<file path="src/rtl/muldiv_ctrl.sv">
// muldiv_ctrl: iterative mul/div sequencer for EX, owns HI/LO and MTHI/MTLO.
// Define MULDIV_FAST_MUL_EN to compute MUL with a single-cycle multiplier.
module muldiv_ctrl (
    input  logic        clk,
    input  logic        resetn,
    input  logic        start,
    input  logic [4:0]  func,
    input  logic        sign,
    input  logic [31:0] source_a,
    input  logic [31:0] source_b,
    input  logic        flush,
    input  logic        hi_write,
    input  logic        lo_write,
    input  logic [31:0] hi_write_data,
    input  logic [31:0] lo_write_data,
    output logic        busy,
    output logic        done,
    output logic [31:0] hi,
    output logic [31:0] lo
);
    localparam logic [4:0] FUNC_DIV = 5'd2;

    typedef enum logic [1:0] {IDLE, CALC, FIX} state_t;

    state_t      state;
    logic [4:0]  cnt;
    logic        is_div;
    logic        neg_q;
    logic        neg_r;
    logic [31:0] op_x;
    logic [63:0] acc;

    logic [31:0] abs_a;
    logic [31:0] abs_b;
    logic        accept;
    logic        commit;
    logic        start_div;
    logic [32:0] mul_sum;
    logic [32:0] rem_sh;
    logic        rem_ge;
    logic [31:0] rem_sub;
    logic [63:0] step;
    logic [63:0] raw_prod;
    logic [63:0] res;

    assign abs_a     = (sign & source_a[31]) ? -source_a : source_a;
    assign abs_b     = (sign & source_b[31]) ? -source_b : source_b;
    assign accept    = (state == IDLE) & start & ~flush;
    assign commit    = (state == FIX) & ~flush;
    assign start_div = (func == FUNC_DIV);

    // acc is {partial product, multiplier} for MUL, {remainder, quotient} for DIV
    assign mul_sum = {1'b0, acc[63:32]} + {1'b0, op_x};
    assign rem_sh  = acc[63:31];
    assign rem_ge  = rem_sh >= {1'b0, op_x};
    assign rem_sub = rem_sh[31:0] - op_x;

    always_comb begin
        step = '0;
        if (is_div) begin
            step = rem_ge ? {rem_sub, acc[30:0], 1'b1} : {acc[62:0], 1'b0};
        end else begin
            step = acc[0] ? {mul_sum, acc[31:1]} : {1'b0, acc[63:1]};
        end
    end

`ifdef MULDIV_FAST_MUL_EN
    assign raw_prod = {32'b0, op_x} * {32'b0, acc[31:0]};
`else
    assign raw_prod = acc;
`endif

    always_comb begin
        res = '0;
        if (is_div) begin
            res[31:0]  = neg_q ? -acc[31:0] : acc[31:0];
            res[63:32] = neg_r ? -acc[63:32] : acc[63:32];
        end else begin
            res = neg_q ? -raw_prod : raw_prod;
        end
    end

    assign busy = resetn & (accept | (state == CALC));
    assign done = commit;

    always_ff @(posedge clk or negedge resetn) begin
        if (!resetn) begin
            state  <= IDLE;
            cnt    <= '0;
            is_div <= 1'b0;
            neg_q  <= 1'b0;
            neg_r  <= 1'b0;
            op_x   <= '0;
            acc    <= '0;
        end else begin
            unique case (state)
                IDLE: begin
                    if (accept) begin
                        is_div <= start_div;
                        neg_q  <= sign & (source_a[31] ^ source_b[31]);
                        neg_r  <= sign & source_a[31];
                        op_x   <= start_div ? abs_b : abs_a;
                        acc    <= {32'b0, start_div ? abs_a : abs_b};
                        cnt    <= '0;
`ifdef MULDIV_FAST_MUL_EN
                        state  <= start_div ? CALC : FIX;
`else
                        state  <= CALC;
`endif
                    end
                end
                CALC: begin
                    acc <= step;
                    cnt <= cnt + 5'd1;
                    if (cnt == 5'd31) state <= FIX;
                end
                FIX:     state <= IDLE;
                default: state <= IDLE;
            endcase
            if (flush) state <= IDLE;
        end
    end

    // the FIX commit wins over an MTHI/MTLO on the same edge
    always_ff @(posedge clk or negedge resetn) begin
        if (!resetn) begin
            hi <= '0;
            lo <= '0;
        end else if (commit) begin
            hi <= res[63:32];
            lo <= res[31:0];
        end else begin
            if (hi_write) hi <= hi_write_data;
            if (lo_write) lo <= lo_write_data;
        end
    end

endmodule

</file>
<file path="config.mk">
export PLATFORM = asap7
export DESIGN_NAME = muldiv_ctrl
export DESIGN_NICKNAME = d
export VERILOG_FILES = /design/src/rtl/muldiv_ctrl.sv
export SDC_FILE = /design/constraint.sdc
export NUM_CORES = 1
export LEC_CHECK = 0
export BUFFER_PORTS_ARGS = -buffer_cell BUFx2_ASAP7_75t_R
export CAP_MARGIN = 20
export CORE_MARGIN = 0.5
export CORE_UTILIZATION = 60
export CORNER = BC
export CTS_CLUSTER_DIAMETER = 8
export DETAILED_ROUTE_END_ITERATION = 8
export GPL_TIMING_DRIVEN = 0
export PLACE_DENSITY = 0.88
export SLEW_MARGIN = 20
export SYNTH_ARGS = -nofsm -noshare
export SYNTH_HDL_FRONTEND = slang
export SYNTH_SLANG_ARGS = --single-unit
</file>
<file path="constraint.sdc">
# times in ps, capacitances in fF
create_clock -name clk -period 390 [get_ports clk]
set_input_delay 19.5 -clock clk [delete_from_list [all_inputs] [get_ports clk]]
set_output_delay 19.5 -clock clk [all_outputs]
set_load 5 [all_outputs]
</file>
==> impl_metrics.json <==
{
  "status": "complete, but fails checks",
  "violations": "hold timing",
  "drt_iter0_drc": 726,
  "drt_first_pass_iters": 4,
  "start_util_pct": 60.32,
  "timing.hold.ws_ps": -0.7585,
  "cp.required_ps": 437,
  "fin_setup_tns_ps": 0,
  "min_path_cells": 4,
  "cts_buffers": 17,
  "routed-wl-m3_um": 4057,
  "fin_nets": 2934,
  "gp_congestion": 0.6548,
  "grt_pass1_wl_um": 11910,
  "grt_max_degree": 75,
  "drcViolationCount": 0,
  "r2r_cells": 13,
  "netlist_area_sq_um": 274.4,
  "setup_viol": 0,
  "dieHeight_um": 22.39,
  "clk_transition_reported_paths_ps": 13,
  "wl_per_cell_um": 2.712,
  "grt_pass1_vias": 21790,
  "port_buffers": 203,
  "overflow": 0,
  "whs_endpoint": "op_x[30]",
  "clkLatencyLatePin_ps": 65,
  "post-dp-hpwl_um": 5992,
  "worstSetupPathType": "flip-flop to flip-flop",
  "top_layer": "M6",
  "grt_usage_pct": 18.78,
  "hold_class": "input port to flip-flop",
  "rows": 79,
  "ys_types": 43,
  "cpPeakStageDelay_ps": 62,
  "fin_area_sq_um": 323.6,
  "r2r_slack_ps": 1,
  "m4_length_um": 1409,
  "fmax_mhz": 2572,
  "power.density_nw_per_um2": 18980,
  "min_from": "source_b[30]",
  "slew_violations": 0,
  "placed_area_sq_um": 301.9,
  "ys.flop_type": "DFFASRHQNx1",
  "synth_compound_area_share_pct": 28.79,
  "die_x_um": 22.39,
  "max_slew_margin_pct": 37.39,
  "clk_path_buf_depth": 2,
  "syn_to_final_growth_pct": 17.92,
  "period_needed_ps": 388.9,
  "cp_slowest_cell": "DFFASRHQNx1",
  "cts-root-buf": "BUFx8",
  "p_leak_nw": 200.4,
  "n_antenna_cell": 0,
  "regToRegEndpoint": "acc[62]",
  "yosysSeqAreaShare_pct": 23.48,
  "async_flop_share_pct": 100.0,
  "fin_crit_sh_pct": 99.71,
  "htreeDepth": 4,
  "yosysWarnings": 1,
  "vias": 24840,
  "coreArea_sq_um": 455.0,
  "syn_inst": 2226,
  "maxCapViolCount": 0,
  "worst_slew_pin_slew_ps": 200.3,
  "wl_um": 8033,
  "dp_slack_ps": 2.722,
  "path_max_fanout": 6,
  "floorplan.io_pins": 206,
  "drive_above_1_share_pct": 50.96,
  "ant_nets": 0,
  "tritoncts": "built",
  "rsz0062_at_grt": "no",
  "cts.sinks": 170,
  "synth_comb_area_leader": "compound AO/OA/AOI/OAI gates",
  "crit_chain": "INVx1, FAx1, NAND2x1, AO21x1, AOI221x1, OR3x1, AND4x1, OR5x1, AND4x1, OR4x1, XOR2x2, AO32x1, AO21x1",
  "final.setup.worst_slack_ps": 1.127,
  "skew_ps": 6.555,
  "vdd_drop_max_uv": 10020,
  "synth_top_area_share_pct": 23.48,
  "crit_path_start_kind": "flip-flop",
  "synth_xor_area_share_pct": 15.90,
  "crit_path_end_kind": "flip-flop",
  "worst_r2r_startpoint": "op_x[1]",
  "finalHoldViolCount": 2,
  "die_area_sq_um": 501.1,
  "syn_area_per_cell_sq_um": 0.1233,
  "cp.arrival_ps": 436,
  "ys_seq_elements": 170,
  "placedCellCount": 2758,
  "synth_fa_ha_area_share_pct": 2.253,
  "wl_m2_um": 2286,
  "synth_area_leaders": "DFFASRHQNx1 23%, XNOR2x2 13%, AO21x1 7.3%",
  "post_layout_nonfiller_instances": 2962,
  "routed_via_density": 8.386,
  "synthSimpleGateAreaFrac_pct": 22.15,
  "synth_area_leader_cell": "DFFASRHQNx1"
}
==> cells in the mapped netlist, types with 40 or more instances <==
| cell | number |
|---|---|
| INVx1 | 163 |
| AO21x1 | 230 |
| XNOR2x2 | 224 |
| MAJx2 | 44 |
| OA21x2 | 121 |
| AOI21x1 | 106 |
| OR3x1 | 69 |
| BUFx2 | 179 |
| OA211x2 | 107 |
| AO32x1 | 40 |
| XOR2x2 | 48 |
| OR2x2 | 64 |
| AND2x2 | 207 |
| AND3x1 | 71 |
| DFFASRHQNx1 | 170 |
| NAND2x1 | 160 |
| AND4x1 | 40 |
==> cells in the final DEF, fill, tap and decap left out, types with 4 or more instances in the layout <==
cell / instances
AND2x2: 207
AND3x1: 71
AND4x1: 40
AND5x1: 7
AO21x1: 230
AO221x1: 23
AO222x2: 4
AO22x1: 10
AO32x1: 40
AOI211x1: 9
AOI21x1: 106
AOI221x1: 4
AOI22x1: 5
BUFx16f: 18
BUFx2: 552
CKINVDCx6p67: 6
DFFASRHQNx1: 170
INVx1: 163
MAJx2: 44
NAND2x1: 160
NAND3x1: 8
NOR2x1: 24
OA211x2: 107
OA21x2: 121
OA22x2: 6
OA31x2: 5
OAI21x1: 39
OR2x2: 64
OR3x1: 69
OR4x1: 14
OR5x1: 6
TIEHIx1: 170
XNOR2x2: 224
XOR2x2: 48
==> kinds of logic (layout without fill, tap and decap cells) <==
kind of cell / after synthesis / after routing
adders and majority gates: 46 / 46
other: 1 / 170
xor gates and xnor gates: 272 / 272
and+or+nand+nor: 673 / 673
AOI/OAI and AO/OA: 720 / 720
buffers and inverters: 344 / 753
DFF: 170 / 170
==> power by group <==
group	switching (mW)	total, mW	internal (mW)	leakage [nW]
Combinational	2.10	4.41	2.31	174
Sequential	0.169	0.954	0.785	19.8
Clock	0.348	0.777	0.429	6.82
==> timing repair <==
item,4_1_cts,5_1_grt
setup buffers,0,1
setup endpoints to repair,0,1
hold buffers,169,3
endpoints found under the hold margin,127,3
resized for setup,0,1
==> final cells by class <==
cell class,instances,area (sq um)
multi-input cells,1711,189.6
clock buffers,17,5.307
inverters,164,7.188
tie cells,170,7.436
fillers,2035,131.3
clock inverters,14,3.762
flip-flops and latches,170,64.44
plain buffers,180,13.15
well taps,158,4.607
repair buffers,378,28.11
==> flip-flops by register name (all words and copies together), names as in the netlist <==
| signal | flops |
|---|---|
| acc | 64 |
| hi | 32 |
| lo | 32 |
| op_x | 32 |
| cnt | 5 |
| state | 2 |
| is_div | 1 |
| neg_q | 1 |
| neg_r | 1 |
==> metrics by stage <==
stage	power [mW]	util, %
after floorplan	4.713	-
after global placement	5.185	66.21
after detailed placement	5.234	66.36
after CTS	6.055	71.06
after global routing	6.262	71.13
final	6.142	71.13
==> worst max path at each step <==
stage                  from  endpoint  depth (start not counted)
finish              op_x[1]   acc[62]                         13
global route        op_x[1]   acc[62]                         13
CTS                 acc[31]   acc[62]                         14
detailed placement  acc[31]   acc[62]                         14
global placement    acc[31]   acc[62]                         14
floorplan           acc[31]   acc[62]                         14
==> layer usage <==
metal	GRT usage (%)	vias to the layer above
M1	-	8673
M2	41.28	13040
M3	40.28	2810
M4	5.463	305
M5	4.344	10
M6	0	0
M7	0.04460	-
==> critical path: cells and delay by family (launching register included) <==
family	cells	cell delay (ps)
AOI/OAI and AO/OA	4	67
xor gates and xnor gates	1	25
adders and majority gates	1	30
buffers and inverters	1	27
DFF	1	62
and+or+nand+nor	6	157
No activity file was read; power rests on OpenSTA's default activity.
